File: src/rtl/muldiv_seq_pkg.sv
// muldiv_seq_pkg: shared op encoding, FSM states and default width for the mul/div unit
package muldiv_seq_pkg;
  localparam int DEF_WIDTH = 8;
  localparam logic OP_MUL = 1'b0;
  localparam logic OP_DIV = 1'b1;
  typedef enum logic [1:0] {IDLE, RUN, DONE} state_t;
endpackage

File: src/rtl/muldiv_seq_if.sv
// muldiv_seq_if: start/busy/done handshake and operand/result bus of the mul/div unit
interface muldiv_seq_if #(parameter int WIDTH = muldiv_seq_pkg::DEF_WIDTH);
  logic start;
  logic op;
  logic [WIDTH-1:0] a;
  logic [WIDTH-1:0] b;
  logic busy;
  logic done;
  logic [WIDTH-1:0] result;
  logic [WIDTH-1:0] result_hi;
  logic div_zero;
  modport master (output start, op, a, b, input busy, done, result, result_hi, div_zero);
  modport slave (input start, op, a, b, output busy, done, result, result_hi, div_zero);
endinterface

File: src/rtl/muldiv_datapath.sv
// muldiv_datapath: shift-add multiply / restoring divide registers with one step per strobe
module muldiv_datapath
  import muldiv_seq_pkg::*;
#(
  parameter int WIDTH = DEF_WIDTH
) (
  input  logic             clk,
  input  logic             rst,
  input  logic             load,
  input  logic             step,
  input  logic             op,
  input  logic [WIDTH-1:0] a,
  input  logic [WIDTH-1:0] b,
  output logic [WIDTH-1:0] lo_next,
  output logic [WIDTH-1:0] hi_next
);
  logic             op_r;
  logic [WIDTH-1:0] opnd;
  logic [WIDTH-1:0] lo;
  logic [WIDTH-1:0] hi;
  logic [WIDTH:0]   sum;
  logic [WIDTH:0]   rem_sh;
  logic [WIDTH-1:0] diff;
  logic             ge;
  // next accumulator value: lo holds multiplier/quotient, hi holds product high/remainder
  always_comb begin
    sum     = {1'b0, hi} + (lo[0] ? {1'b0, opnd} : '0);
    rem_sh  = {hi, lo[WIDTH-1]};
    ge      = rem_sh >= {1'b0, opnd};
    diff    = rem_sh[WIDTH-1:0] - opnd;
    lo_next = (op_r == OP_DIV) ? {lo[WIDTH-2:0], ge} : {sum[0], lo[WIDTH-1:1]};
    hi_next = (op_r == OP_DIV) ? (ge ? diff : rem_sh[WIDTH-1:0]) : sum[WIDTH:1];
  end
  // operand latch on load, one iteration per step
  always_ff @(posedge clk) begin
    if (rst) begin
      op_r <= OP_MUL;
      opnd <= '0;
      lo   <= '0;
      hi   <= '0;
    end else if (load) begin
      op_r <= op;
      opnd <= (op == OP_DIV) ? b : a;
      lo   <= (op == OP_DIV) ? a : b;
      hi   <= '0;
    end else if (step) begin
      lo <= lo_next;
      hi <= hi_next;
    end
  end
endmodule

File: src/rtl/muldiv_seq.sv
// muldiv_seq: iterative 8-bit multiply/divide unit with IDLE/RUN/DONE sequencing
module muldiv_seq
  import muldiv_seq_pkg::*;
#(
  parameter int WIDTH = DEF_WIDTH
) (
  input logic        clk,
  input logic        rst,
  muldiv_seq_if.slave bus
);
  localparam int CW = $clog2(WIDTH + 1);
  state_t           state;
  logic [CW-1:0]    cnt;
  logic             load;
  logic [WIDTH-1:0] lo_next;
  logic [WIDTH-1:0] hi_next;
  assign load = bus.start && state != RUN;
  muldiv_datapath #(.WIDTH(WIDTH)) u_dp (
    .clk(clk), .rst(rst), .load(load), .step(state == RUN), .op(bus.op),
    .a(bus.a), .b(bus.b), .lo_next(lo_next), .hi_next(hi_next)
  );
  // sequencing FSM with registered handshake outputs; results captured only on DONE entry
  always_ff @(posedge clk) begin
    if (rst) begin
      state         <= IDLE;
      cnt           <= '0;
      bus.busy      <= 1'b0;
      bus.done      <= 1'b0;
      bus.result    <= '0;
      bus.result_hi <= '0;
      bus.div_zero  <= 1'b0;
    end else begin
      case (state)
        RUN: begin
          cnt <= cnt - CW'(1);
          if (cnt == CW'(1)) begin
            state         <= DONE;
            bus.busy      <= 1'b0;
            bus.done      <= 1'b1;
            bus.result    <= lo_next;
            bus.result_hi <= hi_next;
          end
        end
        default: begin
          bus.done <= 1'b0;
          if (bus.start) begin
            cnt          <= CW'(WIDTH);
            bus.div_zero <= 1'b0;
            if (bus.op == OP_DIV && bus.b == '0) begin
              state         <= DONE;
              bus.done      <= 1'b1;
              bus.busy      <= 1'b0;
              bus.result    <= '1;
              bus.result_hi <= bus.a;
              bus.div_zero  <= 1'b1;
            end else begin
              state    <= RUN;
              bus.busy <= 1'b1;
            end
          end else begin
            state    <= IDLE;
            bus.busy <= 1'b0;
          end
        end
      endcase
    end
  end
endmodule

File: src/flat_wrapper.sv
// flat-port wrapper written by rule: the top's interface ports become plain ports
module muldiv_seq_flat import muldiv_seq_pkg::*;
#(
  parameter int WIDTH = DEF_WIDTH
)
  (clk, rst, bus_start, bus_op, bus_a, bus_b, bus_busy, bus_done, bus_result, bus_result_hi, bus_div_zero);
  muldiv_seq_if #(.WIDTH(WIDTH)) bus_i ();
  input logic clk;
  input logic rst;
  input wire logic [$bits(bus_i.start)-1:0] bus_start;
  input wire logic [$bits(bus_i.op)-1:0] bus_op;
  input wire logic [$bits(bus_i.a)-1:0] bus_a;
  input wire logic [$bits(bus_i.b)-1:0] bus_b;
  output wire logic [$bits(bus_i.busy)-1:0] bus_busy;
  output wire logic [$bits(bus_i.done)-1:0] bus_done;
  output wire logic [$bits(bus_i.result)-1:0] bus_result;
  output wire logic [$bits(bus_i.result_hi)-1:0] bus_result_hi;
  output wire logic [$bits(bus_i.div_zero)-1:0] bus_div_zero;
  assign bus_i.start = bus_start;
  assign bus_i.op = bus_op;
  assign bus_i.a = bus_a;
  assign bus_i.b = bus_b;
  assign bus_busy = bus_i.busy;
  assign bus_done = bus_i.done;
  assign bus_result = bus_i.result;
  assign bus_result_hi = bus_i.result_hi;
  assign bus_div_zero = bus_i.div_zero;
  muldiv_seq #(.WIDTH(WIDTH)) u_core (.clk(clk), .rst(rst), .bus(bus_i));
endmodule
File: config.mk
export PLATFORM = asap7
export DESIGN_NAME = muldiv_seq_flat
export DESIGN_NICKNAME = d
export VERILOG_FILES = /design/src/rtl/muldiv_seq_pkg.sv /design/src/rtl/muldiv_seq_if.sv /design/src/rtl/muldiv_datapath.sv /design/src/rtl/muldiv_seq.sv /design/src/flat_wrapper.sv
export SDC_FILE = /design/constraint.sdc
export NUM_CORES = 1
export LEC_CHECK = 0
export BUFFER_PORTS_ARGS = -buffer_cell BUFx2_ASAP7_75t_R
export CORE_MARGIN = 1
export CORE_UTILIZATION = 40
export CORNER = TC
export DETAILED_ROUTE_END_ITERATION = 10
export PLACE_DENSITY = 0.61
export SLEW_MARGIN = 20
export SYNTH_ARGS = -nofsm -noshare
export SYNTH_HDL_FRONTEND = slang
export SYNTH_SLANG_ARGS = --single-unit
File: constraint.sdc
# times in ps, capacitances in fF
create_clock -name clk -period 330 [get_ports clk]
set_input_delay 49.5 -clock clk [delete_from_list [all_inputs] [get_ports clk]]
set_output_delay 49.5 -clock clk [all_outputs]
set_load 2 [all_outputs]
After elaboration in Yosys (flattened, before gate mapping)

Index checks and enable logic that the tools add are counted.

Equal/unequal tests: 4
Reduce and logical (&&, ||, !) cells: 9
Add/sub/neg operators: 3
Order comparisons: 1
Mux-type cells: 30
Bitwise logic cells: 1

Operators by type and width:

| cell                  | count |
|---|---|
| $mux W8               | 16 |
| $add A8 B9 Y9         | 1 |
| $ge A9 B8 Y1          | 1 |
| $logic_not A8 Y1      | 1 |
| $mux W1               | 8 |
| $mux W2               | 4 |
| $mux W4               | 2 |
| $sub A8 B8 Y8         | 1 |
| $reduce_bool A2 Y1    | 3 |
| $eq A4 B1 Y1 const B  | 1 |
| $ne A2 B1 Y1 const B  | 2 |
| $sub A4 B1 Y4 const B | 1 |
| $reduce_and A3 Y1     | 1 |
| $eq A2 B1 Y1 const B  | 1 |
| $logic_and A1 B1 Y1   | 2 |
| $reduce_and A2 Y1     | 1 |
| $reduce_or A2 Y1      | 1 |
| $not A1 Y1            | 1 |

Output and inout port bits: 19
Flip-flop bits (word level): 50

Longest topological paths before layout

Gate-level depths: netlist (run 1).

Depth after elaboration: 5
Mapped depth: 12
Gate-level depth less buffers: 10

Cells and area by module

Synthesis (run 1) repeated with hierarchy kept, for this count alone.

Cell total of the unflattened synthesis: 476
Area total of the unflattened synthesis: 57.766 um2

By module, submodules not included:

| module          | times used | cells an instance | area an instance (um2) |
|---|---|---|---|
| muldiv_datapath | 1          | 343               | 40.649 |
| muldiv_seq      | 1          | 133               | 17.117 |

Worst setup path before layout (run 1)

No wires, ideal clock.

Path type: reg-to-reg
Start: register u_core.u_dp.lo[0]
End: register, netlist name u_core.bus.result_hi[7]
Path buffers: 2
Library setup time: 21.2 ps
Cell stages (with the launch flop): 13
Required time: 308.8 ps
Arrival time: 336.5 ps
Slack: -27.7 ps
Path through: DFFHQNx1 -> BUFx6f -> BUFx2 -> OR3x1 -> INVx1 -> FAx1 -> OAI21x1 -> AO21x1 -> AO32x1 -> AOI22x1 -> MAJx2 -> OA21x2 -> AOI211x1

Word-level cells in the longest chain between the ends: 5

Ends and longest elaborated chain:

| what                   | line                  | RTL |
|---|---|---|
| start, declared        | muldiv_datapath.sv:19 | `logic [WIDTH-1:0] lo;` |
| start signal, assigned | muldiv_datapath.sv:44 | `lo <= (op == OP_DIV) ? a : b;` |
| start signal, assigned | muldiv_datapath.sv:47 | `lo <= lo_next;` |
| $mux W8                | muldiv_datapath.sv:27 | `sum = {1'b0, hi} + (lo[0] ? {1'b0, opnd} : '0);` |
| $add A8 B9 Y9          | muldiv_datapath.sv:27 |  |
| $mux W8                | muldiv_datapath.sv:32 | `hi_next = (op_r == OP_DIV) ? (ge ? diff : rem_sh[WIDTH-1:0]) : sum[WIDTH:1];` |
| $mux W8                | muldiv_seq.sv:36      | `if (cnt == CW'(1)) begin` |
| $mux W8                | muldiv_seq.sv:33      | `case (state)` |

No other way between the ends. The select of a mux whose other input is x is not followed.
A chain may end at the register's enable or synchronous reset.

Worst setup path in the final report (run 1)

Start: register u_core.u_dp.lo[0]
End: register u_core.u_dp.hi[6]

Word-level cells in the longest chain between the ends: 3

Ends and longest elaborated chain:

| what                 | line                  | RTL |
|---|---|---|
| $mux W8              | muldiv_datapath.sv:27 |  |
| $add A8 B9 Y9        | muldiv_datapath.sv:27 |  |
| $mux W8              | muldiv_datapath.sv:32 |  |
| end signal, assigned | muldiv_datapath.sv:48 | `hi <= hi_next;` |
| end, declared        | muldiv_datapath.sv:20 | `logic [WIDTH-1:0] hi;` |

No other way between the ends.

==> results of run 1 <==
cell type report:
cell class                 instances  area, µm²
fill                             703       68.4
multi-input combinational        306       34.4
sequential                        48       14.0
timing repair buffer              94       7.87
tap                               84       2.45
inverter                          54       2.42
clock buffer                       7      0.787
clock inverter                     1     0.0729
stage by stage:
step                setup WS [ps]  hold slack (ps)  utilization (%)  TNS, ps  cells
detailed placement          -10.4             58.3             46.4    -37.1    580
CTS                         -9.33             17.6             47.4    -15.7    592
floorplan                   -13.7             56.5                -    -31.7    440
global placement            -7.17             58.0             46.4    -18.2    580
finish                      -11.3             18.1             47.6    -21.8    594
global route                -17.1             18.1             47.6    -73.9    594
worst reg2reg max path: stages (launching register included):
cell,delay (ps)
DFFHQNx1_ASAP7_75t_R,71
BUFx3_ASAP7_75t_R,32
AO21x1_ASAP7_75t_R,23
AO221x1_ASAP7_75t_R,31
OA21x2_ASAP7_75t_R,20
AO21x2_ASAP7_75t_R,28
OR5x1_ASAP7_75t_R,46
AND5x1_ASAP7_75t_R,24
OA211x2_ASAP7_75t_R,38
AOI211x1_ASAP7_75t_R,14
layout by cell type (no fill, tap or decap), drive strengths merged, types with 17 or more instances in the layout:
master,instances
BUF,101
NOR2,17
DFFHQN,48
AOI21,22
AND2,33
INV,55
OA211,23
NAND2,24
OR3,20
AO21,37
flip-flops by register name, indices dropped and copies added (netlist names):
signal	count
u_core.bus.result	8
u_core.u_dp.opnd	8
u_core.u_dp.lo	8
u_core.u_dp.op_r	1
u_core.bus.busy	1
u_core.u_dp.hi	8
u_core.bus.result_hi	8
u_core.bus.done	1
u_core.cnt	4
u_core.bus.div_zero	1
report_power, final:
group	leakage, nW	switching (mW)	internal [mW]
Combinational	45.6	0.0951	0.0959
Sequential	10.7	0.0104	0.186
Clock	1.05	0.0574	0.0445
Total	57.4	0.163	0.327
cell families after synthesis:
| logic type | share of synthesized area, % |
|---|---|
| xor gates and xnor gates | 6.01 |
| DFF | 26.2 |
| adders and majority gates | 2.87 |
| and+or+nand+nor | 21.9 |
| AOI/OAI and AO/OA | 33.5 |
| buffers and inverters | 9.53 |
how the worst max path moves through the flow:
stage | slack, ps | endpoint | cells past startpoint | startpoint
CTS | -9 | u_core.u_dp.hi[6]$_SDFFE_PP0P_ | 9 | u_core.u_dp.lo[0]$_SDFFE_PP0P_
detailed placement | -10 | u_core.bus.result_hi[7]$_SDFFE_PP0P_ | 10 | u_core.u_dp.lo[0]$_SDFFE_PP0P_
global route | -17 | u_core.u_dp.hi[6]$_SDFFE_PP0P_ | 9 | u_core.u_dp.lo[0]$_SDFFE_PP0P_
finish | -11 | u_core.u_dp.hi[6]$_SDFFE_PP0P_ | 9 | u_core.u_dp.lo[0]$_SDFFE_PP0P_
global placement | -7 | u_core.bus.result_hi[7]$_SDFFE_PP0P_ | 10 | u_core.u_dp.lo[0]$_SDFFE_PP0P_
floorplan | -14 | u_core.bus.result_hi[7]$_SDFFE_PP0P_ | 12 | u_core.u_dp.lo[0]$_SDFFE_PP0P_
per-layer routing:
metal	up-vias	part of all wire [%]	track usage, %
M7	-	0	0
M6	0	0	0
M5	0	1.5	1.29
M4	26	8.4	2.10
M3	233	48	17.9
M2	2353	42	21.7
M1	1657	-	-
repair_timing:
action / in CTS / in global routing
cloned: 1 / 0
setup buffers: 3 / 2
setup endpoints to repair: 9 / 12
hold buffers: 0 / 0
gates resized for setup: 3 / 3
pin swaps: 8 / 8
==> qor.txt, run 1 <==
RSZ-0062 raised after global routing -> true
Final routed wire length divided by cell count -> 2.21 µm
Total DRC errors in the routed layout -> 0
Clock transition at the registers of the reported paths -> 27 ps
FF+latch count, synth -> 48
M3 wire len -> 631 µm
Fraction of layout cells with a size suffix above 1 -> 44.5%
Port Buffers -> 38
Total standard cell area after synthesis -> 53.4 µm²
Proportion of synthesized chip area in sequential cells -> 26.2%
Effective utilization at floorplan -> 40.9%
Max-cap violations -> 0
Slew headroom -> 71.0%
Global-route wire length before repair -> 2.04 mm
Most frequent cell after synthesis -> INVx1_ASAP7_75t_R
Capture point of the worst reg-to-reg path -> u_core.u_dp.hi[6]$_SDFFE_PP0P_
Die Height -> 13.6 µm
Number of I/O pins -> 39
Result of the run -> finished with violations
Pin count of the biggest net entering global routing -> 26
Power per unit of standard cell area -> 7890 nW/µm²
Path type of the worst setup path -> reg -> reg
Placed Instance Area -> 60.5 µm²
Design Power -> 490 µW
Vias per inst -> 7.19
Main area contributors after synthesis -> DFFHQNx1_ASAP7_75t_R, AO21x1_ASAP7_75t_R, AND2x2_ASAP7_75t_R
Violation count after the first detailed-routing iteration -> 78
Cell-by-cell listing of the critical path -> BUFx3 -> AO21x1 -> AO221x1 -> OA21x2 -> AO21x2 -> OR5x1 -> AND5x1 -> OA211x2 -> AOI211x1
Dominant register cell in the synthesized netlist -> DFFHQNx1_ASAP7_75t_R
Number of failing hold endpoints at the final stage -> 0
Top fanout value on the critical path -> 5
Antenna diode count -> 0
Sum of routed wire segments on M2 -> 547 µm
Cell count of the worst reg-to-reg path -> 9
Post-Layout Inst Area -> 62.1 µm²
Portion of synthesized cell area occupied by the leading cell type -> 26.2%
Most instantiated cells after synthesis -> INVx1_ASAP7_75t_R, DFFHQNx1_ASAP7_75t_R, AO21x1_ASAP7_75t_R
Cells on Worst Hold Path -> 3
Final worst clock skew -> 4.15 ps
Yosys cell types -> 39
Number of nets in the layout -> 532
Crit Reg-Reg Startpoint -> u_core.u_dp.lo[0]$_SDFFE_PP0P_
Worst Setup End Kind -> register
Arrival @ worst endpoint -> 386 ps
H-tree depth -> 2
Cell count after synthesis -> 440
Fraction of registers with async set or reset after synthesis -> 0%
Startpoint type of the worst setup path -> register
Post-detail-place hpwl -> 1.02 mm
Worst VDD drop -> 2.86 mV
Detailed Routing Iterations Pass 1 -> 3
Hold path startpoint -> bus_a[1]
Cell taking the most area after synthesis -> DFFHQNx1_ASAP7_75t_R
Final setup violating endpoints -> 5
Buffers & Inverters on Critical Path -> 1
Leakage Power -> 57.4 nW
Die footprint -> 184 µm²
Highest-delay cell along the critical path -> DFFHQNx1_ASAP7_75t_R
Clock insertion delay at the later pin of the skew report -> 59 ps
Portion of the clock cycle consumed by the worst path in the final layout -> 103%
Fin. max-slew vios -> 0
Worst-case register-to-register setup slack -> -11 ps
P&R area growth vs syn -> 16.2%
Chip Width -> 13.6 µm
Via count of the routed design -> 4269
Sum of routed wire length over all layers -> 1.31 mm
Core area -> 130 µm²
Number of clock buffers inserted by TritonCTS -> 5
Global routing usage summed across all routing layers -> 8.88%
Final critical-path required period -> 341 ps
Cell at the root of the clock tree -> BUFx4_ASAP7_75t_R
WL M4 -> 110 µm
Classification of the worst-slack hold path -> in -> reg
Number of buffers on the longest clock path -> 2
Synth warn -> 1
Achievable Freq -> 2.93 GHz
Worst setup margin -> -11.3 ps
Clock tree from TritonCTS -> built
Post-synthesis net count -> 463
CP Data Required Time -> 374 ps
Actual slew at the worst max-slew pin -> 92.7 ps
Stage delay of the slowest cell on the critical path -> 71 ps
Violations in the final reports -> setup timing
Number of global-route vias before repair -> 3950
Count of standard-cell rows -> 42
Hold endpoint -> u_core.bus.result_hi[1]$_SDFFE_PP0P_
Number of nets with antenna violations after detailed routing -> 0
Number of sinks on the clock net -> 48
Synthesized area per cell -> 0.121 µm²
Placer congestion estimate -> 0.582
Global route overflow -> 0
Kind of cell adding the most delay to the critical path -> compound AO/OA/AOI/OAI gates
Note: power is estimated with default switching activity, not from simulation.
==> inputs of run 2 (changes only) <==
CAP_MARGIN = 40   (was not set)
GPL_ROUTABILITY_DRIVEN = 1   (was not set)
PLACE_DENSITY = 0.58   (was 0.61)
clock period = 430 ps   (was 330 ps; I/O delays follow)
==> run 2 against run 1 <==
Net effect: cell count down 7.2%; core utilization down 3.2 points; the run now ends clean; first-iteration DRC count up 76%; largest power group unchanged; critical path depth up 1; clock power down 29%; setup slack better by 73 ps; count of clock-buffer cells in the layout up 1; clock skew down 0.87 ps; register-to-register slack better by 73 ps; via count down 3.4%; highest routed layer unchanged.
==> qor.txt, run 2 (synthesized netlist as in run 1, its figures left out) <==
CTS resizes -> 0
Max-cap violations -> 0
Die Height -> 13.6 µm
Number of I/O pins -> 39
Stage delay of the slowest cell on the critical path -> 93 ps
CP Data Required Time -> 475 ps
Cell count of the worst reg-to-reg path -> 10
RSZ-0062 raised after global routing -> false
Pin count of the biggest net entering global routing -> 27
Leakage Power -> 49.7 nW
Capture point of the worst reg-to-reg path -> u_core.bus.result_hi[7]$_SDFFE_PP0P_
Number of nets with antenna violations after detailed routing -> 0
Summed negative setup slack over all endpoints -> 0 ps
Classification of the worst-slack hold path -> in -> reg
Cell-by-cell listing of the critical path -> OR3x1 -> INVx1 -> FAx1 -> OAI21x1 -> AO21x1 -> AO32x1 -> AOI22x1 -> MAJx2 -> OA21x2 -> AOI211x1
Die footprint -> 184 µm²
WL M4 -> 122 µm
Via count of the routed design -> 4122
Arrival @ worst endpoint -> 414 ps
Most frequent cells in the layout -> INVx1_ASAP7_75t_R, DFFHQNx1_ASAP7_75t_R, BUFx2_ASAP7_75t_R
Hold path startpoint -> bus_a[3]
Worst setup margin -> 61.5 ps
Clock insertion delay at the later pin of the skew report -> 58 ps
Global routing usage summed across all routing layers -> 8.48%
Achievable Freq -> 2.71 GHz
H-tree depth -> 2
Effective utilization at floorplan -> 40.9%
Final routed wire length divided by cell count -> 2.29 µm
Chip Width -> 13.6 µm
Power per unit of standard cell area -> 6120 nW/µm²
Clock transition at the registers of the reported paths -> 27 ps
Number of clock buffers inserted by TritonCTS -> 5
Cells on Worst Hold Path -> 3
Count of buffers added by post-CTS timing repair for setup -> 0
Number of buffers on the longest clock path -> 2
Number of global-route vias before repair -> 3754
Final critical-path required period -> 368 ps
Cell at the root of the clock tree -> BUFx4_ASAP7_75t_R
Crit Reg-Reg Startpoint -> u_core.u_dp.lo[0]$_SDFFE_PP0P_
P&R area growth vs syn -> 8.44%
Quantity of hold-fixing buffers added after cts -> 0
Highest-delay cell along the critical path -> DFFHQNx1_ASAP7_75t_R
Total DRC errors in the routed layout -> 0
Final worst clock skew -> 3.28 ps
Path type of the worst setup path -> reg -> reg
Placer congestion estimate -> 0.559
Fraction of layout cells with a size suffix above 1 -> 38.5%
Vias per inst -> 7.48
Pre-CTS worst setup slack -> 63.3 ps
Fill cell total of the finished layout -> 670
Sum of routed wire segments on M2 -> 522 µm
Fin. max-slew vios -> 0
Detailed Routing Iterations Pass 1 -> 4
Port Buffers -> 38
Worst Setup End Kind -> register
Post-detail-place hpwl -> 963 µm
M3 wire len -> 594 µm
Violation count after the first detailed-routing iteration -> 137
Buffers & Inverters on Critical Path -> 1
Global-route wire length before repair -> 1.95 mm
Kind of cell adding the most delay to the critical path -> compound AO/OA/AOI/OAI gates
Worst-case register-to-register setup slack -> 62 ps
Global route overflow -> 0
Most common cell after layout, fill and taps aside -> INVx1_ASAP7_75t_R
Final setup violating endpoints -> 0
Sum of routed wire length over all layers -> 1.26 mm
Actual slew at the worst max-slew pin -> 150 ps
Number of failing hold endpoints at the final stage -> 0
Count of standard-cell rows -> 42
Portion of the clock cycle consumed by the worst path in the final layout -> 85.7%
Number of sinks on the clock net -> 48
Final hold slack -> 34.2 ps
Result of the run -> completed
Startpoint type of the worst setup path -> register
Hold endpoint -> u_core.bus.result_hi[3]$_SDFFE_PP0P_
Top fanout value on the critical path -> 11
Antenna diode count -> 0
Slew headroom -> 53.0%
Cell count along the critical path -> 10
Number of nets in the layout -> 489
Clock tree from TritonCTS -> built
Core area -> 130 µm²
Worst VDD drop -> 1.89 mV
run 2: changes by cell type in the layout (fill, tap and decap cells not counted), sizes merged:
cell and change:
OAI21 -1, BUF -41, INV -1
run 2: worst reg2reg max path: stages, from the launching register on:
cell	delay [ps]
DFFHQNx1_ASAP7_75t_R	93
OR3x1_ASAP7_75t_R	48
INVx1_ASAP7_75t_R	15
FAx1_ASAP7_75t_R	33
OAI21x1_ASAP7_75t_R	20
AO21x1_ASAP7_75t_R	23
AO32x1_ASAP7_75t_R	33
AOI22x1_ASAP7_75t_R	17
MAJx2_ASAP7_75t_R	30
OA21x2_ASAP7_75t_R	28
AOI211x1_ASAP7_75t_R	16
run 2: worst max-delay path by stage:
stage,startpoint,endpoint
after detailed placement,u_core.u_dp.lo[0]$_SDFFE_PP0P_,u_core.bus.result_hi[7]$_SDFFE_PP0P_
after global routing,u_core.u_dp.lo[0]$_SDFFE_PP0P_,u_core.bus.result_hi[7]$_SDFFE_PP0P_
after CTS,u_core.u_dp.lo[0]$_SDFFE_PP0P_,u_core.bus.result_hi[7]$_SDFFE_PP0P_
after global placement,u_core.u_dp.lo[0]$_SDFFE_PP0P_,u_core.bus.result_hi[7]$_SDFFE_PP0P_
after floorplan,u_core.u_dp.lo[0]$_SDFFE_PP0P_,u_core.bus.result_hi[7]$_SDFFE_PP0P_
final,u_core.u_dp.lo[0]$_SDFFE_PP0P_,u_core.bus.result_hi[7]$_SDFFE_PP0P_
run 2: power breakdown:
group	leakage, nW	total (mW)	internal [mW]	switching [mW]
Combinational	38.2	0.127	0.0616	0.0655
Clock	0.870	0.0725	0.0300	0.0425
Sequential	10.7	0.154	0.143	0.0114
run 2: layer usage:
layer | vias to the layer above | part of all wire [%] | track usage, %
M4 | 26 | 9.7 | 3.09
M6 | 0 | 0 | 0
M1 | 1569 | - | -
M5 | 0 | 1.7 | 1.22
M7 | - | 0 | 0
M2 | 2294 | 41 | 20.3
M3 | 233 | 47 | 16.6
run 2: per-stage QoR:
step | utilization (%) | std cells | area (µm²) | power (mW)
6_report | 44.4 | 551 | 57.9 | 0.354
5_1_grt | 44.4 | 551 | 57.9 | 0.365
3_3_place_gp | 43.8 | 543 | 57.1 | 0.287
3_5_place_dp | 43.8 | 543 | 57.1 | 0.287
2_1_floorplan | - | 440 | 53.4 | 0.268
4_1_cts | 44.4 | 551 | 57.9 | 0.355
run 2: layout make-up:
cell class | instances | area, µm² | share of cell area [%]
Clock buffer | 8 | 0.773 | 1.33
Inverter | 54 | 2.38 | 4.10
Multi-Input combinational cell | 305 | 34.3 | 59.3
Sequential cell | 48 | 14.0 | 24.2
Tap cell | 84 | 2.45 | 4.23
Timing Repair Buffer | 52 | 3.99 | 6.90
==> inputs of run 3 (changes only) <==
PLACE_DENSITY = 0.55   (was 0.58)
SLEW_MARGIN = 10   (was 20)
==> run 3 against run 2 <==
Net effect: core utilization up 0.16 points; non-clock buffer count fell by 2; register-to-register slack worse by 6 ps; total power increased by 6.8%; sequential power barely moved; die area unchanged; maximum frequency decreased by 1.7%.
==> qor.txt, run 3 (synthesized netlist as in run 1, its figures left out) <==
Number of buffers on the longest clock path -> 2
Area occupied by multi-input gates -> 34.3 µm²
Achievable Freq -> 2.67 GHz
Sum of routed wire length over all layers -> 1.26 mm
Final hold slack -> 34.9 ps
Number of nets in the layout -> 487
Net Sw Power -> 120 µW
Via count of the routed design -> 4060
Detailed Routing Iterations Pass 1 -> 3
Leakage Power -> 50.1 nW
Cell at the root of the clock tree -> BUFx4_ASAP7_75t_R
Antenna diode count -> 0
Area taken by flip-flops and latches -> 14.0 µm²
Fin. max-slew vios -> 0
Slew headroom -> 55.1%
Portion of the clock cycle consumed by the worst path in the final layout -> 87.2%
Classification of the worst-slack hold path -> in -> reg
Count of buffers added by post-CTS timing repair for setup -> 0
Cells on Worst Hold Path -> 3
Core area -> 130 µm²
Number of global-route vias before repair -> 3613
Number of nets with antenna violations after detailed routing -> 0
Total DRC errors in the routed layout -> 0
Number of failing hold endpoints at the final stage -> 0
Sw Share -> 31.7%
CTS resizes -> 0
Final setup violating endpoints -> 0
M3 wire len -> 603 µm
Core utilization of the finished layout -> 44.5%
Result of the run -> completed
Sum of routed wire segments on M2 -> 546 µm
Global route overflow -> 0
Clock tree from TritonCTS -> built
Most frequent cells in the layout -> INVx1_ASAP7_75t_R, DFFHQNx1_ASAP7_75t_R, BUFx2_ASAP7_75t_R
Top fanout value on the critical path -> 9
Most common cell after layout, fill and taps aside -> INVx1_ASAP7_75t_R
Path type of the worst setup path -> reg -> reg
Worst Setup End Kind -> register
Max-cap violations -> 0
Pin count of the biggest net entering global routing -> 27
Vias per inst -> 7.41
Quantity of hold-fixing buffers added after cts -> 0
Worst VDD drop -> 1.74 mV
Number of sinks on the clock net -> 48
Post-detail-place hpwl -> 961 µm
Sequential power share -> 40.8%
Fraction of layout cells with a size suffix above 1 -> 38.1%
Fill cell total of the finished layout -> 722
Actual slew at the worst max-slew pin -> 144 ps
Effective utilization at floorplan -> 40.9%
H-tree depth -> 2
WL M4 -> 94 µm
Port Buffers -> 38
Arrival @ worst endpoint -> 417 ps
Final worst clock skew -> 4.02 ps
CP Data Required Time -> 472 ps
Clock transition at the registers of the reported paths -> 28 ps
Clock Power Share -> 25.7%
Chip Width -> 13.6 µm
Number of I/O pins -> 39
Clock insertion delay at the later pin of the skew report -> 58 ps
Final routed wire length divided by cell count -> 2.30 µm
RSZ-0062 raised after global routing -> false
Global-route wire length before repair -> 1.94 mm
Violation count after the first detailed-routing iteration -> 63
Internal power -> 258 µW
P&R area growth vs syn -> 8.82%
Final critical-path required period -> 375 ps
Count of standard-cell rows -> 42
Placer congestion estimate -> 0.530
Part of the total power dissipated in combinational logic -> 33.5%
Summed negative setup slack over all endpoints -> 0 ps
Die Height -> 13.6 µm
Startpoint type of the worst setup path -> register
Power per unit of standard cell area -> 6510 nW/µm²
Die footprint -> 184 µm²
Global routing usage summed across all routing layers -> 8.43%
Cell count of the worst reg-to-reg path -> 8
Number of clock buffers inserted by TritonCTS -> 5
Design Power -> 378 µW
run 3: cell type report:
cell class                      count  share of cell area (%)
Clock buffer                        7                    1.98
Inverter                           54                    4.09
Multi-Input combinational cell    305                    59.0
Sequential cell                    48                    24.1
Tap cell                           84                    4.22
Timing Repair Buffer               50                    6.57
run 3: final timing paths:
kind,from,endpoint,slack (ps)
min,bus_a[1],u_core.bus.result_hi[1]$_SDFFE_PP0P_,35
max reg2reg,u_core.u_dp.hi[4]$_SDFFE_PP0P_,u_core.u_dp.hi[0]$_SDFFE_PP0P_,55
max,u_core.u_dp.hi[4]$_SDFFE_PP0P_,u_core.u_dp.hi[0]$_SDFFE_PP0P_,55
min reg2reg,u_core.bus.result[5]$_SDFFE_PP0P_,u_core.bus.result[5]$_SDFFE_PP0P_,59
run 3: power by group through the flow:
stage	Clock, mW	Combinational, mW	Sequential (mW)
2_1_floorplan	0	0.114	0.154
3_3_place_gp	0	0.126	0.160
3_5_place_dp	0	0.126	0.160
4_1_cts	0.0982	0.127	0.154
5_1_grt	0.101	0.133	0.155
6_report	0.0970	0.127	0.155
run 3: critical path: stages, from the launching register on:
cell,delay [ps]
DFFHQNx1_ASAP7_75t_R,86
INVx1_ASAP7_75t_R,50
AOI22x1_ASAP7_75t_R,21
OA31x2_ASAP7_75t_R,33
OA31x2_ASAP7_75t_R,29
OAI21x1_ASAP7_75t_R,45
AND2x2_ASAP7_75t_R,36
XNOR2x2_ASAP7_75t_R,39
AOI221x1_ASAP7_75t_R,16
run 3: routing by layer:
layer  GRT usage, %  part of all wire (%)
M7                0                     0
M6                0                     0
M2             21.1                    43
M4             1.94                   7.5
M3             16.9                    48
M5            0.808                   1.1
run 3: through the flow:
stage          cell area, µm²  std cells  setup slack, ps
2_1_floorplan            53.4        440             72.3
3_3_place_gp             56.9        541             61.9
3_5_place_dp             56.9        541             59.4
4_1_cts                  58.1        548             59.8
5_1_grt                  58.1        548             44.3
6_report                 58.1        548             55.2
